$ cat src/rtl/vga_fb_arbiter_if.sv
// Bundle of timing-gen inputs, writer/clear handshakes, RAM port and DAC outputs
// for the framebuffer arbiter. slave = arbiter side, master = environment side.
interface vga_fb_arbiter_if #(
  parameter int AW = 15,
  parameter int DW = 12
);
  // timing generator
  logic          valid;
  logic [9:0]    h_cnt;
  logic [9:0]    v_cnt;
  logic          hsync_in;
  logic          vsync_in;
  // writer
  logic          wr_req;
  logic [AW-1:0] wr_addr;
  logic [DW-1:0] wr_data;
  logic          wr_ack;
  // clear engine
  logic          clr_start;
  logic [DW-1:0] clr_color;
  logic          clr_busy;
  // single-port RAM
  logic [AW-1:0] mem_addr;
  logic          mem_we;
  logic [DW-1:0] mem_wdata;
  logic [DW-1:0] mem_rdata;
  // DAC
  logic [DW-1:0] pix_rgb;
  logic          pix_valid;
  logic          hsync_out;
  logic          vsync_out;

  modport slave (
    input  valid, h_cnt, v_cnt, hsync_in, vsync_in,
    input  wr_req, wr_addr, wr_data,
    output wr_ack,
    input  clr_start, clr_color,
    output clr_busy,
    output mem_addr, mem_we, mem_wdata,
    input  mem_rdata,
    output pix_rgb, pix_valid, hsync_out, vsync_out
  );

  modport master (
    output valid, h_cnt, v_cnt, hsync_in, vsync_in,
    output wr_req, wr_addr, wr_data,
    input  wr_ack,
    output clr_start, clr_color,
    input  clr_busy,
    input  mem_addr, mem_we, mem_wdata,
    output mem_rdata,
    input  pix_rgb, pix_valid, hsync_out, vsync_out
  );
endinterface

$ cat src/rtl/vga_fb_arbiter.sv
// Single-port video RAM arbiter: display scan-out owns every slot where a new
// 4x4 block starts; the writer or the clear engine gets the remaining slots.
// Scan-out path: address reg -> RAM -> pixel reg, matched by 3-deep sync pipes.
module vga_fb_arbiter #(
  parameter int FB_W  = 160,
  parameter int FB_H  = 120,
  parameter int SHIFT = 2,
  parameter int AW    = 15,
  parameter int DW    = 12
) (
  input logic            pclk,
  input logic            reset,
  vga_fb_arbiter_if.slave bus
);
  localparam int FB_N = FB_W * FB_H;

  localparam logic [0:0] ST_IDLE  = 1'b0;
  localparam logic [0:0] ST_CLEAR = 1'b1;

  typedef struct packed {
    logic          we;
    logic [AW-1:0] addr;
    logic [DW-1:0] data;
  } mem_cmd_t;

  logic [0:0]    state_q, state_d;
  logic [AW-1:0] clr_cnt_q, clr_cnt_d;
  logic [DW-1:0] clr_color_q, clr_color_d;
  logic          clr_busy_q, clr_busy_d;
  logic          wr_ack_q, wr_ack_d;
  mem_cmd_t      mem_q, mem_d;
  logic [DW-1:0] pix_q, pix_d;
  logic [1:0]    rd_pipe_q;
  logic [2:0]    vld_pipe_q, hs_pipe_q, vs_pipe_q;

  logic          disp_slot;
  logic [9:0]    fx, fy;
  logic [AW-1:0] disp_addr;
  logic          wr_in_range;
  logic          wr_grant;
  logic          clr_last;

  // Slot decode: a display read is needed only on the first column of each block.
  always_comb begin
    disp_slot   = bus.valid && (bus.h_cnt[SHIFT-1:0] == '0);
    fx          = bus.h_cnt >> SHIFT;
    fy          = bus.v_cnt >> SHIFT;
    disp_addr   = AW'(fy) * AW'(FB_W) + AW'(fx);
    wr_in_range = int'(bus.wr_addr) < FB_N;
    // wr_ack_q high means the held request was just consumed; skip it this cycle.
    wr_grant    = (state_q == ST_IDLE) && !disp_slot && bus.wr_req && !wr_ack_q;
    clr_last    = (clr_cnt_q == AW'(FB_N - 1));
  end

  // Next-state: RAM command priority display > writer/clear, plus clear FSM.
  always_comb begin
    state_d     = state_q;
    clr_cnt_d   = clr_cnt_q;
    clr_color_d = clr_color_q;
    wr_ack_d    = 1'b0;
    mem_d       = mem_q;
    mem_d.we    = 1'b0;

    if (disp_slot) begin
      mem_d.addr = disp_addr;
    end else if (wr_grant) begin
      // Out-of-range writes are acked but dropped; address is left untouched.
      wr_ack_d = 1'b1;
      if (wr_in_range) begin
        mem_d.we   = 1'b1;
        mem_d.addr = bus.wr_addr;
        mem_d.data = bus.wr_data;
      end
    end else if (state_q == ST_CLEAR) begin
      mem_d.we   = 1'b1;
      mem_d.addr = clr_cnt_q;
      mem_d.data = clr_color_q;
      clr_cnt_d  = clr_cnt_q + 1'b1;
      if (clr_last) state_d = ST_IDLE;
    end

    // A write granted in this same cycle still goes out; clearing starts next cycle.
    if ((state_q == ST_IDLE) && bus.clr_start) begin
      state_d     = ST_CLEAR;
      clr_color_d = bus.clr_color;
      clr_cnt_d   = '0;
    end

    clr_busy_d = (state_d == ST_CLEAR);
    pix_d      = rd_pipe_q[1] ? bus.mem_rdata : pix_q;
  end

  // State, RAM command, pixel register and delay pipes.
  always_ff @(posedge pclk) begin
    if (!reset) begin
      state_q     <= ST_IDLE;
      clr_cnt_q   <= '0;
      clr_color_q <= '0;
      clr_busy_q  <= 1'b0;
      wr_ack_q    <= 1'b0;
      mem_q       <= '0;
      pix_q       <= '0;
      rd_pipe_q   <= '0;
      vld_pipe_q  <= '0;
      hs_pipe_q   <= '0;
      vs_pipe_q   <= '0;
    end else begin
      state_q     <= state_d;
      clr_cnt_q   <= clr_cnt_d;
      clr_color_q <= clr_color_d;
      clr_busy_q  <= clr_busy_d;
      wr_ack_q    <= wr_ack_d;
      mem_q       <= mem_d;
      pix_q       <= pix_d;
      rd_pipe_q   <= {rd_pipe_q[0], disp_slot};
      vld_pipe_q  <= {vld_pipe_q[1:0], bus.valid};
      hs_pipe_q   <= {hs_pipe_q[1:0], bus.hsync_in};
      vs_pipe_q   <= {vs_pipe_q[1:0], bus.vsync_in};
    end
  end

  assign bus.wr_ack    = wr_ack_q;
  assign bus.clr_busy  = clr_busy_q;
  assign bus.mem_addr  = mem_q.addr;
  assign bus.mem_we    = mem_q.we;
  assign bus.mem_wdata = mem_q.data;
  assign bus.pix_valid = vld_pipe_q[2];
  assign bus.hsync_out = hs_pipe_q[2];
  assign bus.vsync_out = vs_pipe_q[2];
  assign bus.pix_rgb   = vld_pipe_q[2] ? pix_q : '0;
endmodule
$ cat src/flat_wrapper.sv
// flat-port wrapper written by rule: the top's interface ports become plain ports
module vga_fb_arbiter_flat 
#(
  parameter int FB_W  = 160,
  parameter int FB_H  = 120,
  parameter int SHIFT = 2,
  parameter int AW    = 15,
  parameter int DW    = 12
)
  (pclk, reset, bus_valid, bus_h_cnt, bus_v_cnt, bus_hsync_in, bus_vsync_in, bus_wr_req, bus_wr_addr, bus_wr_data, bus_wr_ack, bus_clr_start, bus_clr_color, bus_clr_busy, bus_mem_addr, bus_mem_we, bus_mem_wdata, bus_mem_rdata, bus_pix_rgb, bus_pix_valid, bus_hsync_out, bus_vsync_out);
  vga_fb_arbiter_if #(.AW(AW), .DW(DW)) bus_i ();
  input logic pclk;
  input logic reset;
  input wire logic [$bits(bus_i.valid)-1:0] bus_valid;
  input wire logic [$bits(bus_i.h_cnt)-1:0] bus_h_cnt;
  input wire logic [$bits(bus_i.v_cnt)-1:0] bus_v_cnt;
  input wire logic [$bits(bus_i.hsync_in)-1:0] bus_hsync_in;
  input wire logic [$bits(bus_i.vsync_in)-1:0] bus_vsync_in;
  input wire logic [$bits(bus_i.wr_req)-1:0] bus_wr_req;
  input wire logic [$bits(bus_i.wr_addr)-1:0] bus_wr_addr;
  input wire logic [$bits(bus_i.wr_data)-1:0] bus_wr_data;
  output wire logic [$bits(bus_i.wr_ack)-1:0] bus_wr_ack;
  input wire logic [$bits(bus_i.clr_start)-1:0] bus_clr_start;
  input wire logic [$bits(bus_i.clr_color)-1:0] bus_clr_color;
  output wire logic [$bits(bus_i.clr_busy)-1:0] bus_clr_busy;
  output wire logic [$bits(bus_i.mem_addr)-1:0] bus_mem_addr;
  output wire logic [$bits(bus_i.mem_we)-1:0] bus_mem_we;
  output wire logic [$bits(bus_i.mem_wdata)-1:0] bus_mem_wdata;
  input wire logic [$bits(bus_i.mem_rdata)-1:0] bus_mem_rdata;
  output wire logic [$bits(bus_i.pix_rgb)-1:0] bus_pix_rgb;
  output wire logic [$bits(bus_i.pix_valid)-1:0] bus_pix_valid;
  output wire logic [$bits(bus_i.hsync_out)-1:0] bus_hsync_out;
  output wire logic [$bits(bus_i.vsync_out)-1:0] bus_vsync_out;
  assign bus_i.valid = bus_valid;
  assign bus_i.h_cnt = bus_h_cnt;
  assign bus_i.v_cnt = bus_v_cnt;
  assign bus_i.hsync_in = bus_hsync_in;
  assign bus_i.vsync_in = bus_vsync_in;
  assign bus_i.wr_req = bus_wr_req;
  assign bus_i.wr_addr = bus_wr_addr;
  assign bus_i.wr_data = bus_wr_data;
  assign bus_wr_ack = bus_i.wr_ack;
  assign bus_i.clr_start = bus_clr_start;
  assign bus_i.clr_color = bus_clr_color;
  assign bus_clr_busy = bus_i.clr_busy;
  assign bus_mem_addr = bus_i.mem_addr;
  assign bus_mem_we = bus_i.mem_we;
  assign bus_mem_wdata = bus_i.mem_wdata;
  assign bus_i.mem_rdata = bus_mem_rdata;
  assign bus_pix_rgb = bus_i.pix_rgb;
  assign bus_pix_valid = bus_i.pix_valid;
  assign bus_hsync_out = bus_i.hsync_out;
  assign bus_vsync_out = bus_i.vsync_out;
  vga_fb_arbiter #(.FB_W(FB_W), .FB_H(FB_H), .SHIFT(SHIFT), .AW(AW), .DW(DW)) u_core (.pclk(pclk), .reset(reset), .bus(bus_i));
endmodule
$ cat config.mk
export PLATFORM = asap7
export DESIGN_NAME = vga_fb_arbiter_flat
export DESIGN_NICKNAME = d
export VERILOG_FILES = /design/src/rtl/vga_fb_arbiter_if.sv /design/src/rtl/vga_fb_arbiter.sv /design/src/flat_wrapper.sv
export SDC_FILE = /design/constraint.sdc
export NUM_CORES = 1
export LEC_CHECK = 0
export ABC_AREA = 1
export BUFFER_PORTS_ARGS = -buffer_cell BUFx2_ASAP7_75t_R
export CORE_MARGIN = 1.2
export CORE_UTILIZATION = 48
export CORNER = TC
export CTS_CLUSTER_DIAMETER = 40
export CTS_CLUSTER_SIZE = 12
export DETAILED_ROUTE_END_ITERATION = 10
export GPL_TIMING_DRIVEN = 0
export PLACE_DENSITY_LB_ADDON = 0.05
export SETUP_SLACK_MARGIN = 10.0
export SYNTH_ARGS = -nofsm -noshare
export SYNTH_HDL_FRONTEND = slang
export SYNTH_SLANG_ARGS = --single-unit
$ cat constraint.sdc
# times in ps, capacitances in fF
create_clock -name pclk -period 390 [get_ports pclk]
set_clock_uncertainty 10 [all_clocks]
set_input_delay 58.5 -clock pclk [delete_from_list [all_inputs] [get_ports pclk]]
set_output_delay 58.5 -clock pclk [all_outputs]
set_load 2 [all_outputs]
==> results.json, run 1 <==
{
  "hpwl_mm": 1.02,
  "wl_m2_um": 495,
  "power_density_nw_per_um2": 7300,
  "arrival_ps": 363,
  "area_growth_pct": 21.1,
  "netlist_instances": 485,
  "wl_m4_um": 150,
  "startpoint_type": "input port",
  "vdd.ir_drop.worst_uv": 3480,
  "drive_gt1_frac": 0.422,
  "gr-total-overflow": 0,
  "critical_path_required_ps": 429,
  "grt_pass1_vias": 4248,
  "grt_pass1_wl_mm": 1.98,
  "tritoncts": "done",
  "clock_sinks": 80,
  "worstPathMaxFanout": 4,
  "drv_slew": 0,
  "rows": 40,
  "cts_root_buffer": "BUFx4",
  "dieArea_um2": 184,
  "crit_path_end_kind": "register",
  "final_cell_area_um2": 72.7,
  "wl_m3_um": 543,
  "ctsResizeCount": 0,
  "wl_per_cell_um": 1.80,
  "critical_path_class": "input port to register",
  "final_common_cell": "BUFx2",
  "route.vias.total": 4469,
  "synthDistinctLibCells": 33,
  "p_total_uw": 531,
  "synth.yosys.warnings": 1,
  "setup_viol": 0,
  "synth.yosys.seq_area_share": 0.389,
  "maxCapViolations": 0,
  "die_w_um": 13.6,
  "synth_nets": 566,
  "die_h_um": 13.6,
  "finalHoldViolCount": 0,
  "hold_class": "input port to register",
  "synth_seq_cells": 80,
  "avgSynthCellArea_um2": 0.124,
  "fin_crit_sh": 0.833,
  "status": "complete, no violations",
  "synth_ff_type": "DFFHQNx1",
  "postPlaceCellArea_um2": 71.1,
  "start_util": 0.499,
  "core_area_um2": 120,
  "max_slew.worst_pin.slew_ps": 82.4,
  "async_flop_share": 0,
  "viasPerCell": 6.38,
  "h-tree-depth": 3,
  "clock_latency_ps": 63,
  "clk_pin_slew_ps": 24,
  "drt-total-wl_mm": 1.26,
  "grt.total_usage": 0.0850,
  "max_freq_mhz": 3080,
  "grt_max_degree": 12,
  "ant_nets": 0,
  "diodes": 0,
  "synth_area_um2": 60.0,
  "rsz0062_at_grt": "no",
  "nets": 699,
  "cts_made_buffers": 9,
  "clock_path_buffers": 2,
  "gp_congestion": 0.525,
  "post-route-drc-count": 0,
  "period_needed_ps": 325,
  "drt_iter0_drc": 41,
  "portBuffers": 120,
  "first_pass_iters": 4,
  "worst_slew_margin_rel": 0.742,
  "total_leakage_power_nw": 62.9,
  "layout_common_cells": "144 x BUFx2, 87 x INVx1, 80 x DFFHQNx1",
  "ioPinCount": 123
}
logic make-up after synthesis:
| logic type | Yosys count | synth area share |
|---|---|---|
| adders and majority gates | 3 | 0.0102 |
| xor gates and xnor gates | 18 | 0.0493 |
| DFF | 80 | 0.389 |
| AOI/OAI and AO/OA | 127 | 0.236 |
| and+or+nand+nor | 147 | 0.224 |
| buffers and inverters | 110 | 0.0914 |
worst max-delay path: stages:
cell     delay [ps]
BUFx2            23
NAND2x1          21
INVx1            15
FAx1             61
AO21x1           31
AO21x1           27
NOR2x1           18
NAND2x1          15
AOI21x1          28
NAND3x1          23
XOR2x1           29
OAI21x1          13
stage by stage:
step                      TNS (ps)  hold WS (ps)  worst slack [ps]   util  cells
after detailed placement     -8.47          39.2             -6.53  0.592    685
after global placement      -0.623          38.9            -0.623  0.592    685
after CTS                        0          1.19              63.8  0.604    699
final                            0          5.31              65.1  0.605    701
after floorplan                  0          38.9              44.5      -    485
after global routing             0         0.776              56.8  0.605    701
state kept, by name, summed over array words and instances (netlist names), 2 cells and up:
name,cells
u_core.bus.mem_addr,15
u_core.clr_cnt_q,15
u_core.bus.mem_wdata,12
u_core.clr_color_q,12
u_core.pix_q,12
u_core.hs_pipe_q,3
u_core.vld_pipe_q,3
u_core.vs_pipe_q,3
u_core.rd_pipe_q,2
cells in the mapped netlist, types with 2 or more instances:
library cell / instances / area (um^2)
XNOR2x2: 2 / 0.321
DFFHQNx1: 80 / 23.3
FAx1: 3 / 0.612
OA211x2: 17 / 1.98
AO22x1: 14 / 1.84
XOR2x2: 11 / 1.76
AND3x1: 16 / 1.40
NOR2x1: 38 / 3.32
AO221x1: 6 / 0.875
OR5x1: 2 / 0.233
BUFx2: 19 / 1.39
NAND2x1: 42 / 3.67
AO21x1: 27 / 2.36
XOR2x1: 5 / 0.875
INVx1: 87 / 3.81
BUFx3: 2 / 0.175
OAI21x1: 12 / 1.40
OA21x2: 34 / 3.47
AOI221x1: 2 / 0.408
OR3x1: 4 / 0.350
AOI21x1: 11 / 1.28
AND2x4: 2 / 0.292
AND2x2: 33 / 2.89
OR4x1: 2 / 0.204
NAND3x1: 4 / 0.642
OR2x2: 2 / 0.175
INVx2: 2 / 0.117
per-layer routing:
layer  track usage  vias up  part of all wire
M4          0.0345       70              0.12
M7               0        -                 0
M6               0        0                 0
M1               -     1813                 -
M3           0.156      266              0.43
M5          0.0398        0             0.059
M2           0.189     2320              0.39
final timing paths:
check                                               startpoint                              endpoint  slack, ps  depth (start not counted)
worst max-delay path                              bus_v_cnt[4]  u_core.bus.mem_addr[14]$_SDFFE_PN0P_         65                         12
worst min-delay path                          bus_clr_color[2]    u_core.clr_color_q[2]$_SDFFE_PN0P_          5                          2
worst max register to register     u_core.state_q$_SDFFE_PN0P_   u_core.bus.mem_addr[6]$_SDFFE_PN0P_         76                          8
worst min register to register  u_core.vs_pipe_q[1]$_SDFF_PN0_        u_core.vs_pipe_q[2]$_SDFF_PN0_         36                          1
power breakdown:
group	internal, mW	total (mW)	switching, mW
sequential	0.258	0.262	0.00440
clock	0.0644	0.141	0.0766
combinational	0.0633	0.128	0.0642
repair_timing:
item | CTS | global route
setup buffers | 0 | 0
hold buffers | 0 | 2
endpoints found under the hold margin | 0 | 2
layout make-up:
| class | instances | area [um^2] |
|---|---|---|
| multi-input cells | 295 | 31.2 |
| inverters | 89 | 3.92 |
| plain buffers | 21 | 1.56 |
| clock buffers | 14 | 1.46 |
| flip-flops and latches | 80 | 23.3 |
| repair buffers | 122 | 8.89 |
| fillers | 706 | 47.5 |
| well taps | 80 | 2.33 |
Note: power is estimated with default switching activity, not from simulation.
==> inputs of run 2 (changes only) <==
==> constraint.sdc (replaced) <==
# times in ps, capacitances in fF
create_clock -name pclk -period 260 [get_ports pclk]
set_clock_uncertainty 10 [all_clocks]
set_input_delay 39 -clock pclk [delete_from_list [all_inputs] [get_ports pclk]]
set_output_delay 39 -clock pclk [all_outputs]
set_load 2 [all_outputs]
==> run 2 against run 1 <==
  * The flow now finishes with violations (setup timing)
  * Worst hold slack got worse by 2.1 ps
  * Sequential share of layout area fell by 4.2 points
  * Count of clock-buffer cells in the layout is 3 lower
  * Sequential cell count stayed put
  * Sequential power grew 50%
  * Register-to-register slack got worse by 91 ps
  * Clock power increased by 110%
  * Wire length up 13%
  * Via count grew 8.3%
==> results.json, run 2 (synthesis gave the netlist of run 1 again) <==
{
  "worst_r2r_endpoint": "u_core.bus.mem_wdata[8]$_SDFFE_PN0P_",
  "r2r_start": "u_core.state_q$_SDFFE_PN0P_",
  "gr-total-overflow": 0,
  "fin_ws_ps": -14.3,
  "drt-total-wl_mm": 1.42,
  "startpoint_type": "register",
  "drive_gt1_frac": 0.536,
  "tritoncts": "done",
  "status": "complete, but fails checks",
  "total_leakage_power_nw": 80.3,
  "clk_pin_slew_ps": 27,
  "grt_pass1_vias": 4728,
  "max_slew.worst_pin.slew_ps": 90.4,
  "rr_worst_depth": 8,
  "grt_max_degree": 16,
  "crit_path_end_kind": "register",
  "max_freq_mhz": 3650,
  "portBuffers": 120,
  "nFillCells": 658,
  "fin_cells": 783,
  "h-tree-depth": 3,
  "gp_congestion": 0.528,
  "layout_common_cells": "164 x BUFx2, 80 x DFFHQNx1, 77 x INVx1",
  "worst_slew_margin_rel": 0.717,
  "vdd.ir_drop.worst_uv": 6630,
  "hold_depth": 4,
  "worstPathMaxFanout": 5,
  "hold_class": "input port to register",
  "fin_util": 0.695,
  "critical_path_required_ps": 316,
  "arrival_ps": 330,
  "fin_crit_sh": 1.05,
  "rsz0062_at_grt": "yes",
  "period_needed_ps": 274,
  "p_total_uw": 926,
  "post-route-drc-count": 0,
  "hold_slack_ps": 3.25,
  "min_to": "u_core.bus.mem_addr[11]$_SDFFE_PN0P_",
  "finalHoldViolCount": 0,
  "core_area_um2": 120,
  "clock_path_buffers": 2,
  "hpwl_mm": 1.04,
  "cts_made_buffers": 9,
  "nets": 779,
  "grt_pass1_wl_mm": 2.18,
  "drv_slew": 0,
  "cts_root_buffer": "BUFx4",
  "grt.total_usage": 0.0943,
  "clock_latency_ps": 68,
  "maxCapViolations": 0,
  "drt_iter0_drc": 40,
  "setup_viol": 26,
  "die_h_um": 13.6,
  "ant_nets": 0,
  "placedCellCount": 685,
  "power_density_nw_per_um2": 11100,
  "first_pass_iters": 3,
  "ioPinCount": 123,
  "clock_sinks": 80,
  "r2r_setup_slack_ps": -14,
  "diodes": 0,
  "violations": "setup timing",
  "critical_path_class": "register to register",
  "final_common_cell": "BUFx2",
  "route.vias.total": 4842,
  "rows": 40,
  "area_growth_pct": 39.3,
  "die_w_um": 13.6,
  "viasPerCell": 6.18,
  "start_util": 0.499,
  "dieArea_um2": 184,
  "wl_per_cell_um": 1.82,
  "hp-start": "bus_wr_addr[11]"
}
==> run 2: cell types whose count changed in the layout (fill, tap and decap cells not counted), sizes merged <==
cell | before | now
BUF | 157 | 234
INV | 89 | 94
==> run 2: power by group <==
part / switching [mW] / leakage, nW / total (mW) / internal (mW)
Clock: 0.145 / 3.15 / 0.296 / 0.151
Sequential: 0.00679 / 17.8 / 0.393 / 0.386
Combinational: 0.109 / 59.4 / 0.237 / 0.127
Total: 0.262 / 80.3 / 0.926 / 0.664
==> run 2: worst max-delay path by stage <==
| stage | cells past startpoint | from | slack (ps) | to |
|---|---|---|---|---|
| floorplan | 11 | bus_v_cnt[4] | -63 | u_core.bus.mem_addr[14]$_SDFFE_PN0P_ |
| global placement | 12 | bus_v_cnt[4] | -110 | u_core.bus.mem_addr[14]$_SDFFE_PN0P_ |
| detailed placement | 12 | bus_v_cnt[4] | -118 | u_core.bus.mem_addr[14]$_SDFFE_PN0P_ |
| CTS | 8 | u_core.state_q$_SDFFE_PN0P_ | -11 | u_core.bus.mem_wdata[8]$_SDFFE_PN0P_ |
| global route | 8 | u_core.state_q$_SDFFE_PN0P_ | -21 | u_core.bus.mem_addr[13]$_SDFFE_PN0P_ |
| finish | 8 | u_core.state_q$_SDFFE_PN0P_ | -14 | u_core.bus.mem_wdata[8]$_SDFFE_PN0P_ |
==> run 2: per-layer routing <==
metal / global-route usage / wire, um
M2: 0.202 / 521
M3: 0.189 / 676
M4: 0.0365 / 153
M5: 0.0348 / 73
M6: 0 / 0
M7: 0 / 0
==> run 2: layout make-up <==
class,instances,area (um^2),area share
Multi-Input combinational cell,295,32.7,0.391
Clock inverter,5,0.510,0.00611
Tap cell,80,2.33,0.0279
Buffer,21,1.97,0.0236
Timing Repair Buffer,202,16.7,0.200
Inverter,89,4.18,0.0501
Sequential cell,80,23.3,0.279
Clock buffer,11,1.79,0.0215
==> run 2: what timing repair did <==
action	in CTS	in global routing
cloned	4	1
pin swaps	21	17
hold buffers	44	1
endpoints found under the hold margin	31	1
endpoints found under the setup margin	46	48
setup buffers	24	8
gates resized for setup	35	36
==> run 2: per-stage QoR <==
stage	instance area (um^2)	TNS [ps]	setup slack (ps)
floorplan	61.1	-301	-62.7
global placement	72.2	-1423	-110
detailed placement	72.2	-1500	-118
CTS	81.3	-195	-11.2
global route	83.5	-452	-21.5
finish	83.5	-275	-14.3
==> run 2: critical path, cell delays in order (launching register included) <==
cell      delay (ps)
DFFHQNx1          63
AND3x1            33
NAND2x1           15
AO21x2            36
AND2x4            26
BUFx6f            20
AO22x2            26
AO21x1            22
AND2x2            19
==> inputs of run 3 (changes only) <==
==> constraint.sdc (replaced) <==
# times in ps, capacitances in fF
create_clock -name pclk -period 290 [get_ports pclk]
set_clock_uncertainty 10 [all_clocks]
set_input_delay 43.5 -clock pclk [delete_from_list [all_inputs] [get_ports pclk]]
set_output_delay 43.5 -clock pclk [all_outputs]
set_load 2 [all_outputs]
==> run 3 against run 2 <==
  * The run now ends clean
  * Global-route usage down 0.73 points
  * First-iteration DRC count rose by 33%
  * Worst hold slack better by 2.1 ps
  * Combinational power fell by 20%
==> results.json, run 3 (synthesis gave the netlist of run 1 again) <==
{
  "status": "complete, no violations",
  "cp_common_cell": "AO21x1",
  "diodes": 0,
  "fin_util": 0.653,
  "arrival_ps": 316,
  "nFillCells": 677,
  "drt-total-wl_mm": 1.30,
  "clock_latency_ps": 65,
  "route.vias.total": 4630,
  "intPower_uw": 623,
  "drt_iter0_drc": 53,
  "start_util": 0.499,
  "max_freq_mhz": 3630,
  "netSwitchingPower_uw": 219,
  "wl_m2_um": 504,
  "h-tree-depth": 3,
  "grt_max_degree": 15,
  "die_w_um": 13.6,
  "cts_made_buffers": 9,
  "crit_chain": "BUFx3 > NAND2x2 > INVx2 > FAx1 > AO21x1 > AO21x1 > NOR2x1 > NAND2x1 > AOI21x1 > NAND3x1 > XOR2x1 > OAI21x1",
  "ioPinCount": 123,
  "slowest_stage": "FAx1",
  "max_slew.worst_pin.slew_ps": 84.1,
  "r2r_start": "u_core.state_q$_SDFFE_PN0P_",
  "power_density_nw_per_um2": 10700,
  "p_sw_frac": 0.260,
  "comb_power_share": 0.225,
  "seqPwrFrac": 0.419,
  "clock_path_buffers": 2,
  "layout_common_cells": "164 x BUFx2, 81 x INVx1, 80 x DFFHQNx1",
  "total_leakage_power_nw": 71.4,
  "hold_class": "input port to register",
  "setup_tns_ps": 0,
  "top_layer": "M5",
  "gp_congestion": 0.522,
  "first_pass_iters": 3,
  "drive_gt1_frac": 0.477,
  "grt_pass1_wl_mm": 2.03,
  "min_to": "u_core.clr_color_q[4]$_SDFFE_PN0P_",
  "hp-start": "bus_clr_color[4]",
  "rr_worst_depth": 8,
  "viasPerCell": 6.17,
  "p_total_uw": 841,
  "ant_nets": 0,
  "setup_viol": 0,
  "wl_m4_um": 135,
  "critical_path_required_ps": 331,
  "startpoint": "bus_v_cnt[4]",
  "wl_per_cell_um": 1.73,
  "dp_slack_ps": -86.5,
  "finalHoldViolCount": 0,
  "final_common_cell": "BUFx2",
  "core_area_um2": 120,
  "grt_pass1_vias": 4407,
  "cts_root_buffer": "BUFx4",
  "area_growth_pct": 30.7,
  "fin_ws_ps": 14.9,
  "maxCapViolations": 0,
  "startpoint_type": "input port",
  "clk_pin_slew_ps": 26,
  "tritoncts": "done",
  "rows": 40,
  "critical_path_class": "input port to register",
  "fin_crit_sh": 0.949,
  "vdd.ir_drop.worst_uv": 8890,
  "portBuffers": 120,
  "die_h_um": 13.6,
  "dieArea_um2": 184,
  "crit_path_max_incr_delay_ps": 52,
  "period_needed_ps": 275,
  "hold_depth": 3,
  "hpwl_mm": 1.01,
  "nets": 747,
  "gr-total-overflow": 0,
  "worst_slew_margin_rel": 0.737,
  "clock_sinks": 80,
  "hold_slack_ps": 5.31,
  "worst_r2r_endpoint": "u_core.bus.mem_addr[13]$_SDFFE_PN0P_",
  "rsz0062_at_grt": "yes",
  "drv_slew": 0,
  "grt.total_usage": 0.0870,
  "crit_path_end_kind": "register",
  "pwr-share-clk": 0.356,
  "post-route-drc-count": 0,
  "r2r_setup_slack_ps": 19,
  "wl_m3_um": 583,
  "worstPathMaxFanout": 4
}
-- run 3: routing by layer --
metal,vias to the layer above,track usage
M1,1910,-
M2,2405,0.192
M3,243,0.165
M4,72,0.0324
M5,0,0.0389
M6,0,0
M7,-,0
-- run 3: worst max path at each step --
stage / to / slack [ps] / cells after the start
after floorplan: u_core.bus.mem_addr[14]$_SDFFE_PN0P_ / -37 / 11
after global placement: u_core.bus.mem_addr[14]$_SDFFE_PN0P_ / -85 / 12
after detailed placement: u_core.bus.mem_addr[14]$_SDFFE_PN0P_ / -86 / 12
after CTS: u_core.bus.mem_addr[14]$_SDFFE_PN0P_ / 10 / 13
after global routing: u_core.bus.mem_addr[14]$_SDFFE_PN0P_ / 5 / 12
final: u_core.bus.mem_addr[14]$_SDFFE_PN0P_ / 15 / 12
-- run 3: repair_timing --
action	4_1_cts	5_1_grt
pin swaps	4	11
endpoints found under the setup margin	37	27
hold endpoints to repair	29	2
resized for setup	10	13
hold buffers	29	2
setup buffers	9	10
cloned	0	1
-- run 3: critical path: cells and delay by family --
| family | cells | cell delay, ps |
|---|---|---|
| AOI/OAI and AO/OA | 4 | 93 |
| buffers and inverters | 2 | 31 |
| and+or+nand+nor | 4 | 66 |
| adders and majority gates | 1 | 52 |
| xor gates and xnor gates | 1 | 29 |
-- run 3: cell type report --
cell class	instances	area (um^2)	share of cell area
tap	80	2.33	0.0298
timing repair buffer	171	12.8	0.163
clock inverter	3	0.248	0.00316
sequential	80	23.3	0.298
buffer	20	1.74	0.0221
inverter	89	4.04	0.0515
clock buffer	13	2.43	0.0311
multi-input combinational	295	31.5	0.401
-- run 3: power by group through the flow --
stage	sequential [mW]	combinational [mW]	clock (mW)
floorplan	0.366	0.128	0
global placement	0.366	0.171	0
detailed placement	0.366	0.172	0
CTS	0.352	0.184	0.302
global route	0.353	0.199	0.312
finish	0.352	0.189	0.300
-- run 3: per-stage QoR --
step | cells | cell area [um^2]
2_1_floorplan | 485 | 60.1
3_3_place_gp | 685 | 71.2
3_5_place_dp | 685 | 71.2
4_1_cts | 738 | 76.9
5_1_grt | 751 | 78.4
6_report | 751 | 78.4
